$ cat src/rtl/memory_stage_controller.sv
// Memory-stage sequencer: issues data-cache load/store, stalls upstream, controls MEM/WB capture.
// Latency: a memory op takes at least 3 cycles (detect, access, done); non-memory ops pass in 0.
// Backpressure: pipeline_stall_out holds upstream stages until cache_ready_in completes the access.
module memory_stage_controller #(
    parameter int STALL_COUNTER_WIDTH = 16
) (
    input  logic                           clk,
    input  logic                           rst_n,
    input  logic                           mem_read_in,
    input  logic                           mem_write_in,
    input  logic                           flush_in,
    input  logic                           cache_ready_in,
    input  logic                           clear_counter_in,
    output logic                           cache_req_out,
    output logic                           cache_write_out,
    output logic                           pipeline_stall_out,
    output logic                           memreg_enable_out,
    output logic                           memreg_bubble_out,
    output logic                           protocol_error_out,
    output logic [STALL_COUNTER_WIDTH-1:0] stall_cycles_out
);

    typedef enum logic [1:0] {
        IDLE   = 2'd0,
        ACCESS = 2'd1,
        DONE   = 2'd2
    } state_t;

    localparam logic [STALL_COUNTER_WIDTH-1:0] CNT_MAX = '1;
    localparam logic [STALL_COUNTER_WIDTH-1:0] CNT_ONE = 1;

    state_t state, state_nxt;
    logic   write_latch, write_latch_nxt;
    logic   flushed, flushed_nxt;
    logic   op;

    assign op = mem_read_in | mem_write_in;

    always_ff @(posedge clk or negedge rst_n) begin
        if (!rst_n) begin
            state       <= IDLE;
            write_latch <= 1'b0;
            flushed     <= 1'b0;
        end else begin
            state       <= state_nxt;
            write_latch <= write_latch_nxt;
            flushed     <= flushed_nxt;
        end
    end

    always_comb begin
        state_nxt          = state;
        write_latch_nxt    = write_latch;
        flushed_nxt        = flushed;
        cache_req_out      = 1'b0;
        cache_write_out    = 1'b0;
        pipeline_stall_out = 1'b0;
        memreg_enable_out  = 1'b1;
        memreg_bubble_out  = 1'b0;
        case (state)
            IDLE: begin
                if (op && flush_in) begin
                    memreg_bubble_out = 1'b1;
                end else if (op) begin
                    pipeline_stall_out = 1'b1;
                    memreg_enable_out  = 1'b0;
                    // read+write together resolves to a store
                    write_latch_nxt    = mem_write_in;
                    flushed_nxt        = 1'b0;
                    state_nxt          = ACCESS;
                end
            end
            ACCESS: begin
                cache_req_out      = 1'b1;
                cache_write_out    = write_latch;
                pipeline_stall_out = 1'b1;
                memreg_enable_out  = 1'b0;
                // a flush only marks the result; the cache access always completes
                if (flush_in) flushed_nxt = 1'b1;
                if (cache_ready_in) state_nxt = DONE;
            end
            DONE: begin
                memreg_bubble_out = flushed | flush_in;
                flushed_nxt       = 1'b0;
                state_nxt         = IDLE;
            end
            default: begin
                state_nxt = IDLE;
            end
        endcase
    end

    always_ff @(posedge clk or negedge rst_n) begin
        if (!rst_n) begin
            protocol_error_out <= 1'b0;
        end else if (state == IDLE && mem_read_in && mem_write_in) begin
            protocol_error_out <= 1'b1;
        end
    end

    always_ff @(posedge clk or negedge rst_n) begin
        if (!rst_n) begin
            stall_cycles_out <= '0;
        end else if (clear_counter_in) begin
            stall_cycles_out <= '0;
        end else if (pipeline_stall_out && stall_cycles_out != CNT_MAX) begin
            stall_cycles_out <= stall_cycles_out + CNT_ONE;
        end
    end

endmodule

$ cat config.mk
export PLATFORM = ihp-sg13g2
export DESIGN_NAME = memory_stage_controller
export DESIGN_NICKNAME = d
export VERILOG_FILES = /design/src/rtl/memory_stage_controller.sv
export SDC_FILE = /design/constraint.sdc
export NUM_CORES = 1
export LEC_CHECK = 0
export BUFFER_PORTS_ARGS = -buffer_cell sg13g2_buf_2
export CAP_MARGIN = 10
export CELL_PAD_IN_SITES_DETAIL_PLACEMENT = 1
export CELL_PAD_IN_SITES_GLOBAL_PLACEMENT = 1
export CORE_MARGIN = 24
export CORE_UTILIZATION = 41
export DETAILED_ROUTE_END_ITERATION = 8
export PLACE_DENSITY = 0.83
export SYNTH_ARGS = -nofsm -noshare
export SYNTH_HDL_FRONTEND = slang
export SYNTH_SLANG_ARGS = --single-unit
export TNS_END_PERCENT = 50
$ cat constraint.sdc
create_clock -name clk -period 1.19 [get_ports clk]
set_input_delay 0.238 -clock clk [delete_from_list [all_inputs] [get_ports clk]]
set_output_delay 0.238 -clock clk [all_outputs]
set_load 0.02 [all_outputs]
$ cat ihp-sg13g2_excerpts/config.mk
# From ihp-sg13g2/config.mk (excerpt)
# A value set with ?= is a default, which the design's own settings replace.
export DONT_USE_CELLS += \
sg13g2_lgcp_1 \
sg13g2_sighold \
sg13g2_slgcp_1 \
sg13g2_dfrbp_2
export CORE_MARGIN ?= 17.5
export PLACE_DENSITY ?= 0.65
export MIN_ROUTING_LAYER    ?= Metal2
export MAX_ROUTING_LAYER    ?= Metal5
$ cat ihp-sg13g2_excerpts/tech.lef
# From ihp-sg13g2/lef/sg13g2_tech.lef (excerpt)
LAYER Metal2
  TYPE ROUTING ;
  DIRECTION VERTICAL ;
  PITCH 0.48 ;
  WIDTH 0.20 ;
END Metal2
LAYER Metal3
  TYPE ROUTING ;
  DIRECTION HORIZONTAL ;
  PITCH 0.42 ;
  WIDTH 0.20 ;
END Metal3
LAYER Metal4
  TYPE ROUTING ;
  DIRECTION VERTICAL ;
  PITCH 0.48 ;
  WIDTH 0.20 ;
END Metal4
LAYER Metal5
  TYPE ROUTING ;
  DIRECTION HORIZONTAL ;
  PITCH 0.42 ;
  WIDTH 0.20 ;
END Metal5
# From ihp-sg13g2/lef/sg13g2_stdcell.lef (excerpt)
SITE CoreSite
  CLASS CORE ;
  SIZE 0.48 BY 3.78 ;
END CoreSite
$ cat ihp-sg13g2_excerpts/setRC.tcl
# From ihp-sg13g2/setRC.tcl (excerpt)
# kohm/um and pF/um, for estimates until the routed wires are extracted.
set_layer_rc -layer Metal2 -resistance 2.53519E-03 -capacitance 1.69121E-04
set_layer_rc -layer Metal3 -resistance 1.54329E-03 -capacitance 1.82832E-04
set_layer_rc -layer Metal4 -resistance 6.31424E-04 -capacitance 1.66454E-04
set_layer_rc -layer Metal5 -resistance 6.84051E-04 -capacitance 8.57431E-05
set_wire_rc -signal -resistance 2.07259E-03 -capacitance 1.73072E-04
set_wire_rc -clock -resistance 2.48603E-03 -capacitance 1.44812E-04
$ cat ihp-sg13g2_excerpts/cells.lib
/* An excerpt, not the whole library; the values are those that the flow read. Cells: for some kinds
   of gate, the type with the most total area after synthesis of the first run. Some cells of the
   worst setup path after synthesis of the first run are included. Delay tables are given for some
   arcs of that path. Other cells, attributes and tables are omitted. */
/* ihp-sg13g2/lib/sg13g2_stdcell_typ_1p20V_25C.lib */
library (sg13g2_stdcell_typ_1p20V_25C) {
  delay_model : table_lookup;
  capacitive_load_unit (1,pf);
  leakage_power_unit : "1pW";
  time_unit : "1ns";
  voltage_unit : "1V";
  input_threshold_pct_fall : 50;
  input_threshold_pct_rise : 50;
  nom_temperature : 25;
  nom_voltage : 1.2;
  output_threshold_pct_fall : 50;
  output_threshold_pct_rise : 50;
  slew_lower_threshold_pct_fall : 20;
  slew_lower_threshold_pct_rise : 20;
  slew_upper_threshold_pct_fall : 80;
  slew_upper_threshold_pct_rise : 80;
  operating_conditions (sg13g2_stdcell_typ_1p20V_25C) {
    process : 1;
    temperature : 25;
    voltage : 1.2;
  }
  lu_table_template (TIMING_DELAY_7x7ds1) {
    variable_1 : input_net_transition;
    variable_2 : total_output_net_capacitance;
  }
  cell (sg13g2_dfrbpq_1) {
    area : 48.9888;
    cell_leakage_power : 510.516;
    pin (Q) {
      direction : "output";
      function : "IQ";
    }
    pin (CLK) {
      direction : "input";
      capacitance : 0.00276968;
    }
    pin (D) {
      direction : "input";
      capacitance : 0.00141962;
    }
    pin (RESET_B) {
      direction : "input";
      capacitance : 0.00508666;
    }
    ff (IQ,IQN) {
      clear : "RESET_B'";
      clocked_on : "CLK";
      next_state : "D";
    }
  }
  cell (sg13g2_inv_2) {
    area : 7.2576;
    pin (Y) {
      direction : "output";
      function : "!(A)";
      timing () {
        related_pin : "A";
        timing_sense : negative_unate;
        timing_type : combinational;
        cell_rise (TIMING_DELAY_7x7ds1) {
          index_1 ("0.0186, 0.0966, 0.174, 0.3294, 0.6408, 1.263, 2.5074");
          index_2 ("0.001, 0.0468, 0.078, 0.1296, 0.216, 0.36, 0.6");
          values ( \
            "0.0178818, 0.0843021, 0.127549, 0.198992, 0.318416, 0.517816, 0.849262", \
            "0.0336635, 0.126716, 0.171697, 0.243441, 0.362913, 0.562381, 0.893961", \
            "0.0413265, 0.160105, 0.210484, 0.285225, 0.40538, 0.604393, 0.936297", \
            "0.0504743, 0.212087, 0.275556, 0.362528, 0.490817, 0.692684, 1.02415", \
            "0.0607632, 0.287058, 0.372857, 0.486796, 0.641531, 0.862875, 1.20346", \
            "0.0707555, 0.383972, 0.507, 0.661913, 0.86813, 1.14253, 1.5285", \
            "0.0768273, 0.504002, 0.678295, 0.903117, 1.18919, 1.56176, 2.05379" \
          );
        }
      }
    }
    pin (A) {
      direction : "input";
      capacitance : 0.00567488;
    }
  }
  cell (sg13g2_nand3_1) {
    area : 9.072;
    cell_leakage_power : 87.1848;
    pin (Y) {
      direction : "output";
      function : "!(A*B*C)";
    }
    pin (A) {
      direction : "input";
      capacitance : 0.00287977;
    }
    pin (B) {
      direction : "input";
      capacitance : 0.00300949;
    }
    pin (C) {
      direction : "input";
      capacitance : 0.00297917;
    }
  }
  cell (sg13g2_nand4_1) {
    area : 10.8864;
    pin (Y) {
      direction : "output";
      function : "!(A*B*C*D)";
      timing () {
        related_pin : "B";
        timing_sense : negative_unate;
        timing_type : combinational;
        cell_fall (TIMING_DELAY_7x7ds1) {
          index_1 ("0.0186, 0.0966, 0.174, 0.3294, 0.6408, 1.263, 2.5074");
          index_2 ("0.001, 0.0234, 0.039, 0.0648, 0.108, 0.18, 0.3");
          values ( \
            "0.0712232, 0.249198, 0.371532, 0.573904, 0.912287, 1.4768, 2.41725", \
            "0.0971045, 0.281225, 0.404159, 0.607289, 0.945852, 1.51009, 2.45048", \
            "0.115536, 0.311595, 0.435433, 0.638403, 0.97753, 1.54208, 2.48256", \
            "0.142168, 0.366828, 0.495835, 0.701153, 1.0408, 1.60588, 2.54714", \
            "0.179651, 0.458491, 0.602686, 0.821321, 1.16821, 1.73442, 2.67545", \
            "0.235331, 0.597597, 0.774187, 1.02576, 1.4034, 1.98936, 2.93715", \
            "0.322433, 0.80121, 1.02814, 1.34115, 1.78887, 2.44142, 3.4374" \
          );
        }
      }
    }
    pin (A) {
      direction : "input";
      capacitance : 0.00287103;
    }
    pin (B) {
      direction : "input";
      capacitance : 0.00301034;
    }
    pin (C) {
      direction : "input";
      capacitance : 0.00302907;
    }
    pin (D) {
      direction : "input";
      capacitance : 0.00299934;
    }
  }
  cell (sg13g2_nor2_1) {
    area : 7.2576;
    cell_leakage_power : 82.9235;
    pin (Y) {
      direction : "output";
      function : "!(A+B)";
    }
    pin (A) {
      direction : "input";
      capacitance : 0.00304068;
    }
    pin (B) {
      direction : "input";
      capacitance : 0.00291906;
    }
  }
  cell (sg13g2_xnor2_1) {
    area : 14.5152;
    cell_leakage_power : 194.767;
    pin (Y) {
      direction : "output";
      function : "!(A^B)";
    }
    pin (A) {
      direction : "input";
      capacitance : 0.00562179;
    }
    pin (B) {
      direction : "input";
      capacitance : 0.00508831;
    }
  }
}
---- Cells and area after synthesis of the first run, for the excerpt's cell types ----
cells by type
  library cell                   number  area of all instances (µm²)
  dfrbpq_1                       21      1028.8
  nor2_1                         14      101.6
  xnor2_1                        6       87.1
  nand3_1                        9       81.6
  nand4_1                        3       32.7
  inv_2                          1       7.3
  types not in the excerpt (20)  65      616.9
  all cells                      119     1955.9

---- Cell delays on the worst setup path before layout of the first run ----
OpenSTA, ideal clock, no wires.
start of the path
  path kind ............................... reg2reg
  launch clock arrival .................... 0.0000 ns
arcs
  library cell  timing arc  transitions   slew at the input (ns)  load (pF)  arc delay (ns)
  dfrbpq_1      CLK to Q    rise to rise  0.0000                  0.0179     0.1965
  nor2b_2       B_N to Y    rise to rise  0.0821                  0.0310     0.1982
  a21oi_2       B1 to Y     rise to fall  0.1484                  0.0466     0.1426
  inv_2         A to Y      fall to rise  0.1510                  0.0316     0.1133
  nand4_1       B to Y      rise to fall  0.0924                  0.0050     0.1286
  mux2_1        S to X      fall to rise  0.1105                  0.0026     0.1575
  and2_1        B to X      rise to rise  0.0356                  0.0014     0.0789
at the end point
  data arrival time ....................... 1.0155 ns
  required time ........................... 1.0740 ns
  path slack .............................. 0.0585 ns

==> out/metrics.csv, run 1 <==
stage;metric;value;unit
critical_path;endpoint_kind;flip-flop;
sta;worstMarginPinSlew;0.246;ns
sta;drv_fanout;0;
yosys;synth_nets;126;
placed_design;gp_congestion;0.500;
global_routing;grt_max_degree;9;
critical_path;critical_path.max_fanout;8;
sta;finalCritPeriodShare;0.988;
critical_path;critPathKind;flip-flop to flip-flop;
floorplan;n_tap_cell;0;
global_routing;grt_pass1_vias;1057;
drt;drc;0;
yosys;yosys_register_bits;21;
sta;drv_slew;0;
yosys;synth_largest_area_cell;dfrbpq_1;
drt;dr.first_iter.drc_count;73;
sta;post-route-min-period;1.18;ns
placed_design;post-dp-hpwl;3570;µm
floorplan;fp.dieH;117;µm
drt;dr.pass1.iters;4;
sta;fin_skew;0.00788;ns
floorplan;rows;17;
global_routing;grt_usage;0.0452;
placed_design;io_buffers;28;
yosys;synth_seq_area_share;0.526;
critical_path;reg2regPathDepth;5;
global_routing;grt_overflow_total;0;
critical_path;timing.rr.start;stall_cycles_out[5];
layout;nets;184;
drt;wl_per_cell;25.0;µm
yosys;syn-cell-area;1960;µm²
sta;fmax;850;MHz
power;power.total;1470;µW
placed_design;dp.cells;162;
sta;hold_viol;0;
layout;diodes;0;
clock_tree;path_clk_slew;0.07;ns
floorplan;num_io_pins;29;
critical_path;crit_end;stall_cycles_out[11];
layout;drive_gt1_frac;0.230;
yosys;synth_area_leaders;dfrbpq_1, nor2_1, xnor2_1, nand3_1, nor3_1;
critical_path;critical_path_required;1.25;ns
clock_tree;clock_latency;0.20;ns
yosys;yosys_warnings;1;
drt;drt-total-wl;4450;µm
sta;setup_ws;0.0142;ns
global_routing;grt_pass1_wl;6870;µm
drt;vias;1033;
critical_path;setup.worst_path.start_class;flip-flop;
sta;fin_tns_setup;0;ns
yosys;syn_inst;119;
yosys;yosysTopAreaCellShare;0.526;
drt;ant_nets;0;
floorplan;core;4410;µm²
floorplan;dieWidth;117;µm
sta;rsz0062_at_grt;true;
yosys;synth_top_flop_cell;dfrbpq_1;
layout;instances_no_fill;178;
yosys;synth.most_common_cell;dfrbpq_1;
clock_tree;cts_buffer_depth;2;
placed_design;pre_cts_ws;0.0479;ns
clock_tree;cts_root_buf;buf_2;
floorplan;initial_core_util;0.443;
power;p_per_area;601;nW/µm²
floorplan;die-area;13700;µm²
hold_path;worst_hold_path_type;primary input to flip-flop;
clock_tree;cts_tree;done;
drt;via_per_inst;5.80;
critical_path;rr_endpoint;stall_cycles_out[11];
clock_tree;htree_levels;2;
yosys;synth.avg_cell_area;16.4;µm²
critical_path;critPathArrivalTime;1.23;ns
power;leakagePower;0.113;µW
power;ir_drop;3.98;mV
critical_path;critPathLaunch;stall_cycles_out[5];
run_status;status;complete, no violations;
layout;syn2layout_area_growth;25.0;%
yosys;synth.distinct_cells;26;
clock_tree;cts_buffers;5;
sta;slew-limit-headroom;0.902;
critical_path;r2r_slack;0.01;ns
sta;setup_viol;0;
clock_tree;cts_sinks;21;
clock_tree;hold_buffers;0;
yosys;synth_commonest_cells;dfrbpq_1, nor2_1, nand2_1, nand3_1, nor3_1;
job;cap_violations;0;
global_routing;antenna_found_initial;0;
-- what timing repair did --
item / CTS / global route
endpoints found under the setup margin: 0 / 14
setup buffers: 0 / 8
endpoints found under the hold margin: 0 / 0
gates resized for setup: 0 / 3
-- worst max-delay path, stage by stage, from the launching register on --
cell and delay (ns):
dfrbpq_1 0.20, nand4_1 0.19, or2_1 0.18, nor2_2 0.16
nand3_1 0.14, a221oi_1 0.17
-- sequential cells by signal, indices dropped and copies added, names as in the netlist --
signal	flops
state	2
write_latch	1
flushed	1
protocol_error_out	1
stall_cycles_out	16
-- report_power, final --
part / switching [µW] / internal [µW]
logic: 116 / 74.8
registers: 25.6 / 1010
clock network: 155 / 91.5
-- worst min-delay path by stage --
stage / cells after the start / from / slack, ns / endpoint
3_3_place_gp: 1 / protocol_error_out / 0.28 / protocol_error_out
6_report: 2 / cache_ready_in / 0.18 / state[1]
3_5_place_dp: 1 / protocol_error_out / 0.28 / protocol_error_out
5_1_grt: 2 / cache_ready_in / 0.16 / state[1]
4_1_cts: 2 / cache_ready_in / 0.18 / state[1]
2_1_floorplan: 2 / write_latch / 0.26 / write_latch
-- cell type report --
| type | instances | area, µm² |
|---|---|---|
| inverters | 8 | 45.4 |
| fillers | 317 | 1970 |
| flip-flops and latches | 21 | 1030 |
| clock buffers | 5 | 45.4 |
| clock inverters | 3 | 16.3 |
| repair buffers | 52 | 428 |
| multi-input cells | 89 | 875 |
-- placed cells by master (no fill, tap or decap), types with 4 or more instances in the layout --
master / n
xnor2_1: 6
buf_2: 33
nor2_1: 14
a21oi_1: 8
buf_1: 24
nand3_1: 9
nand2_1: 9
o21ai_1: 6
dfrbpq_1: 18
inv_1: 10
and2_1: 4
nor3_1: 9
-- through the flow --
step	utilization	cell area, µm²	hold WS (ns)
6_report	0.554	2440	0.185
5_1_grt	0.554	2440	0.159
4_1_cts	0.540	2380	0.176
3_5_place_dp	0.526	2320	0.276
3_3_place_gp	0.526	2320	0.276
2_1_floorplan	-	1960	0.261
-- metal layers --
metal | vias to the layer above | global-route usage | wire length, µm
Metal2 | 469 | 0.114 | 2510
Metal4 | 0 | 0 | 62
Metal5 | - | 0 | 0
Metal3 | 14 | 0.0717 | 1870
Metal1 | 550 | - | -
-- cell families (layout without fill, tap and decap cells) --
| group | Yosys count | in the layout | share of synthesized area |
|---|---|---|---|
| flip-flops | 21 | 21 | 0.526 |
| multiplexers | 1 | 1 | 0.00928 |
| buffers and inverters | 9 | 68 | 0.0269 |
| AO/OA/AOI/OAI | 17 | 17 | 0.0872 |
| AND/OR/NAND/NOR | 65 | 65 | 0.306 |
| XOR/XNOR | 6 | 6 | 0.0445 |
No activity file was read; power rests on OpenSTA's default activity.
==> run 2, diff against run 1 <==
--- a/config.mk
+++ b/config.mk
@@ -12,7 +12,7 @@
 export CORE_MARGIN = 24
 export CORE_UTILIZATION = 41
 export DETAILED_ROUTE_END_ITERATION = 8
-export PLACE_DENSITY = 0.83
+export PLACE_DENSITY = 0.75
 export SYNTH_ARGS = -nofsm -noshare
 export SYNTH_HDL_FRONTEND = slang
 export SYNTH_SLANG_ARGS = --single-unit
==> run 2 against run 1 <==
Against the previous run:
- clock power increased by 3%
- flip-flop and latch count unchanged
- utilization increased by 0.12 points
- combinational power increased by 8%
- routed wire length decreased by 2.6%
- critical path depth increased by 1
- sequential share of layout area decreased by 0.17 points
==> out/metrics.csv, run 2 (synthesized netlist as in run 1, its figures left out) <==
stage;metric;value;unit;change
layout;final_cell_mix;buf_2, buf_1, dfrbpq_1, nor2_1, inv_1;;unchanged
sta;post-route-min-period;1.13;ns;was 1.18 ns
placed_design;pre_cts_ws;0.0452;ns;was 0.0479 ns
sta;finalCritPeriodShare;0.953;;was 0.988
global_routing;grt_usage;0.0447;;was 0.0452
placed_design;post-dp-hpwl;3440;µm;was 3570 µm
drt;routed-wl-metal4;66;µm;was 62 µm
critical_path;crit_family;simple AND/OR/NAND/NOR gates;;unchanged
global_routing;grt_pass1_wl;6720;µm;was 6870 µm
layout;instances_no_fill;177;;was 178
placed_design;gp_congestion;0.492;;was 0.500
critical_path;cp_cell_sequence;nor2_1, a21oi_2, buf_4, nor2_2, nand3_1, a221oi_1;;was nand4_1, or2_1, nor2_2, nand3_1, a221oi_1
floorplan;dieWidth;117;µm;unchanged
critical_path;r2r_slack;0.06;ns;was 0.01 ns
layout;nets;183;;was 184
critical_path;critPathArrivalTime;1.20;ns;was 1.23 ns
critical_path;critical_path.max_fanout;8;;unchanged
layout;final_common_cell;buf_2;;unchanged
drt;drt-total-wl;4330;µm;was 4450 µm
floorplan;fp.dieH;117;µm;unchanged
layout;top_register;stall_cycles_out;;unchanged
drt;wl_per_cell;24.5;µm;was 25.0 µm
power;p_per_area;606;nW/µm²;was 601 nW/µm²
critical_path;critPathKind;flip-flop to flip-flop;;unchanged
clock_tree;htree_levels;2;;unchanged
floorplan;num_io_pins;29;;unchanged
sta;setup_viol;0;;unchanged
layout;syn2layout_area_growth;25.2;%;was 25.0%
drt;via_per_inst;5.79;;was 5.80
sta;worstMarginPinSlew;0.232;ns;was 0.246 ns
hold_path;worst_hold_path_type;primary input to flip-flop;;unchanged
clock_tree;hold_buffers;0;;unchanged
global_routing;grt_max_degree;9;;unchanged
power;p_int;1180;µW;was 1170 µW
sta;fin_skew;0.00957;ns;was 0.00788 ns
critical_path;endpoint_kind;flip-flop;;unchanged
drt;dr.first_iter.drc_count;62;;was 73
clock_tree;cts_buffers;5;;unchanged
critical_path;cp_slowest_cell;dfrbpq_1;;unchanged
sta;fmax;882;MHz;was 850 MHz
global_routing;grt_pass1_vias;1087;;was 1,057
run_status;status;complete, no violations;;unchanged
drt;ant_nets;0;;unchanged
drt;vias;1024;;was 1,033
floorplan;initial_core_util;0.443;;unchanged
clock_tree;clock_latency;0.20;ns;about the same
clock_tree;path_clk_slew;0.07;ns;about the same
drt;drc;0;;unchanged
clock_tree;cts_tree;done;;unchanged
power;p_seq_frac;0.690;;was 0.702
sta;slew-limit-headroom;0.907;;was 0.902
critical_path;critPathMaxStageDelay;0.25;ns;was 0.20 ns
power;p_sw_frac;0.206;;was 0.202
placed_design;dp.cells;163;;was 162
power;combPwrFrac;0.139;;was 0.130
drt;routed-wl-metal3;1900;µm;was 1870 µm
clock_tree;cts_buffer_depth;2;;unchanged
layout;diodes;0;;unchanged
layout;largest_reg_flops;16;;unchanged
sta;setup_ws;0.0561;ns;was 0.0142 ns
placed_design;io_buffers;28;;unchanged
floorplan;die-area;13700;µm²;unchanged
floorplan;n_tap_cell;0;;unchanged
floorplan;core;4410;µm²;unchanged
power;leakagePower;0.116;µW;was 0.113 µW
sta;drv_fanout;0;;unchanged
sta;drv_slew;0;;unchanged
sta;hold_viol;0;;unchanged
drt;dr.pass1.iters;4;;unchanged
layout;top_regs;stall_cycles_out x16, state x2;;unchanged
sta;rsz0062_at_grt;true;;unchanged
critical_path;critical_path_required;1.25;ns;about the same
critical_path;setup.worst_path.start_class;flip-flop;;unchanged
drt;wl_metal2;2370;µm;was 2510 µm
floorplan;rows;17;;unchanged
power;ir_drop;4.36;mV;was 3.98 mV
critical_path;worst-path-buf-inv;1;;was 0
global_routing;antenna_found_initial;0;;unchanged
layout;drive_gt1_frac;0.237;;was 0.230
job;cap_violations;0;;unchanged
power;p_clk_frac;0.171;;was 0.168
power;p_switching;306;µW;was 296 µW
global_routing;grt_overflow_total;0;;unchanged
clock_tree;cts_root_buf;buf_2;;unchanged
clock_tree;cts_sinks;21;;unchanged
## run 2: changes by cell type in the layout (fill, tap and decap cells not counted)
cell      previous run  this run
buf_1               24        21
buf_4                0         2
dfrbpq_1            18        19
dfrbpq_2             3         2
## run 2: repair_timing
item                       in CTS  in global routing
setup endpoints to repair       0                 10
gates resized for setup         0                  2
setup buffers                   0                  6
## run 2: final cells by class
class                   instances  area (µm²)
clock buffers                   5        45.4
repair buffers                 51         435
inverters                       8        45.4
clock inverters                 3        16.3
fillers                       314        1960
multi-input cells              89         875
flip-flops and latches         21        1030
## run 2: metrics by stage
step	area (µm²)	power, µW	hold slack, ns	setup TNS [ns]	utilization
5_1_grt	2450	1550	0.167	-0.0206	0.555
3_5_place_dp	2330	1240	0.276	0	0.527
6_report	2450	1480	0.185	0	0.555
3_3_place_gp	2330	1230	0.272	0	0.527
2_1_floorplan	1960	1150	0.261	0	-
4_1_cts	2390	1480	0.175	0	0.541
## run 2: metal layers
layer   track usage  part of all wire
Metal5            0                 0
Metal3       0.0710              0.44
Metal2        0.111              0.55
Metal4      0.00135             0.015
## run 2: final timing paths
path	start	end	cells past startpoint
max in group asynchronous	rst_n	protocol_error_out	2
hold reg to reg	protocol_error_out	protocol_error_out	1
setup / recovery	state[1]	stall_cycles_out[11]	6
setup reg to reg	state[1]	stall_cycles_out[11]	6
min in group asynchronous	rst_n	stall_cycles_out[4]	1
hold / removal	cache_ready_in	state[1]	2
## run 2: power by group through the flow
stage	Combinational [µW]	Clock [µW]	Sequential (µW)
after global routing	231	290	1030
after CTS	197	261	1020
final	206	253	1020
after detailed placement	197	0	1040
after floorplan	96.7	0	1050
after global placement	192	0	1040
==> run 3, diff against run 2 <==
==> constraint.sdc (replaced) <==
create_clock -name clk -period 1.2 [get_ports clk]
set_input_delay 0.24 -clock clk [delete_from_list [all_inputs] [get_ports clk]]
set_output_delay 0.24 -clock clk [all_outputs]
set_load 0.02 [all_outputs]
==> run 3 against run 2 <==
Against the previous run:
- via count shrank 0.20%
- non-clock buffer count shrank 1
- final cell count shrank 0.56%
- worst setup slack gained 0.057 ns
- clock power shrank 2%
- flip-flop and latch count is the same
- global-route usage is essentially flat
==> out/metrics.csv, run 3 (synthesized netlist as in run 1, its figures left out) <==
stage;metric;value;unit;change
critical_path;critical_path.max_fanout;6;;was 8
global_routing;antenna_found_initial;0;;unchanged
layout;final_cell_mix;buf_2, buf_1, dfrbpq_1, nor2_1, inv_1;;unchanged
sta;setup_viol;0;;unchanged
critical_path;endpoint_kind;output pin;;was flip-flop
sta;fin_hold_ws;0.181;ns;was 0.185 ns
clock_tree;cts_tree;done;;unchanged
layout;final_common_cell;buf_2;;unchanged
layout;syn2layout_area_growth;24.8;%;was 25.2%
drt;drt-total-wl;4300;µm;was 4330 µm
clock_tree;cts_buffer_depth;2;;unchanged
sta;finalCritPeriodShare;0.906;;
layout;final_util;0.553;;was 0.555
sta;post-route-min-period;1.09;ns;
sta;drv_fanout;0;;unchanged
placed_design;place_area;2310;µm²;was 2330 µm²
layout;largest_reg_flops;16;;unchanged
global_routing;grt_pass1_wl;6660;µm;was 6720 µm
power;leakagePower;0.115;µW;was 0.116 µW
clock_tree;cts_sinks;21;;unchanged
drt;dr.pass1.iters;4;;unchanged
sta;rsz0062_at_grt;false;;was true
critical_path;critical_path_required;0.96;ns;was 1.25 ns
power;p_per_area;599;nW/µm²;was 606 nW/µm²
clock_tree;cts_root_buf;buf_2;;unchanged
layout;diodes;0;;unchanged
drt;via_per_inst;5.81;;was 5.79
run_status;status;complete, no violations;;unchanged
floorplan;rows;17;;unchanged
clock_tree;path_clk_slew;0.07;ns;about the same
hold_path;worst_hold_path_type;primary input to flip-flop;;unchanged
drt;ant_nets;0;;unchanged
placed_design;pre_cts_ws;0.0330;ns;was 0.0452 ns
sta;slew-limit-headroom;0.908;;was 0.907
drt;wl_per_cell;24.4;µm;was 24.5 µm
floorplan;dieWidth;117;µm;unchanged
drt;dr.first_iter.drc_count;48;;was 62
sta;hold_viol;0;;unchanged
job;cap_violations;0;;unchanged
global_routing;grt_overflow_total;0;;unchanged
global_routing;grt_max_degree;9;;unchanged
global_routing;grt_pass1_vias;1068;;was 1,087
floorplan;fp.dieH;117;µm;unchanged
sta;fmax;920;MHz;
critical_path;critPathKind;flip-flop to output pin;;was flip-flop to flip-flop
clock_tree;clock_latency;0.20;ns;about the same
floorplan;num_io_pins;29;;unchanged
floorplan;die-area;13700;µm²;unchanged
placed_design;io_buffers;28;;unchanged
floorplan;initial_core_util;0.443;;unchanged
layout;nets;182;;was 183
sta;setup_ws;0.113;ns;was 0.0561 ns
critical_path;setup.worst_path.start_class;flip-flop;;unchanged
sta;drv_slew;0;;unchanged
sta;worstMarginPinSlew;0.230;ns;was 0.232 ns
floorplan;core;4410;µm²;unchanged
critical_path;critPathArrivalTime;0.85;ns;was 1.20 ns
sta;fin_tns_setup;0;ns;unchanged
clock_tree;cts_buffers;5;;unchanged
sta;fin_skew;0.00925;ns;was 0.00957 ns
clock_tree;hold_buffers;0;;unchanged
drt;vias;1022;;was 1,024
placed_design;gp_congestion;0.490;;was 0.492
global_routing;grt_usage;0.0445;;was 0.0447
layout;drive_gt1_frac;0.244;;was 0.237
power;ir_drop;3.74;mV;was 4.36 mV
layout;top_register;stall_cycles_out;;unchanged
drt;drc;0;;unchanged
layout;top_regs;stall_cycles_out x16, state x2;;unchanged
floorplan;n_tap_cell;0;;unchanged
clock_tree;htree_levels;2;;unchanged
layout;design_area;2440;µm²;was 2450 µm²
placed_design;post-dp-hpwl;3450;µm;was 3440 µm
-- run 3: changes by cell type in the layout (fill, tap and decap cells not counted) --
cell    delta
buf_1      -1
buf_2      +1
buf_4      -1
nor2_1     -1
nor2_2     +1
-- run 3: area by class of cell --
class	instances	area (µm²)
fillers	328	1970
flip-flops and latches	21	1030
multi-input cells	89	878
repair buffers	50	423
clock buffers	5	45.4
inverters	8	45.4
clock inverters	3	16.3
-- run 3: report_power, final --
part | total (µW) | internal, µW | switching (µW)
clock network | 249 | 90.8 | 158
logic | 191 | 75.8 | 116
registers | 1020 | 997 | 25.9
total | 1460 | 1160 | 299
-- run 3: critical path, cell delays in order (launching register included) --
cell and delay (ns):
dfrbpq_2 0.23, nor2b_2 0.13, buf_2 0.10, and2_1 0.09
buf_2 0.09
-- run 3: path summary, 6_finish.rpt --
path	startpoint	end	slack, ns	depth (start not counted)
max	state[0]	cache_write_out	0.11	4
min	cache_ready_in	state[1]	0.18	2
max reg2reg	stall_cycles_out[3]	stall_cycles_out[10]	0.12	6
min reg2reg	protocol_error_out	protocol_error_out	0.29	1
max in group asynchronous	rst_n	stall_cycles_out[13]	0.65	2
min in group asynchronous	rst_n	state[1]	0.25	1
-- run 3: metrics by stage --
| stage | cells | total power (µW) |
|---|---|---|
| after floorplan | 119 | 1140 |
| final | 176 | 1460 |
| after global placement | 161 | 1220 |
| after detailed placement | 161 | 1230 |
| after CTS | 169 | 1470 |
| after global routing | 176 | 1530 |
-- run 3: routing by layer --
metal / track usage / part of all wire / vias to the layer above / routed length (µm)
Metal5: 0 / 0 / - / 0
Metal4: 0 / 0.0044 / 0 / 19
Metal3: 0.0749 / 0.45 / 6 / 1930
Metal2: 0.107 / 0.55 / 472 / 2350
Metal1: - / - / 544 / -
-- run 3: repair_timing --
item                       4_1_cts  5_1_grt
gates resized for setup          0        4
setup buffers                    0        7
setup endpoints to repair        0        9
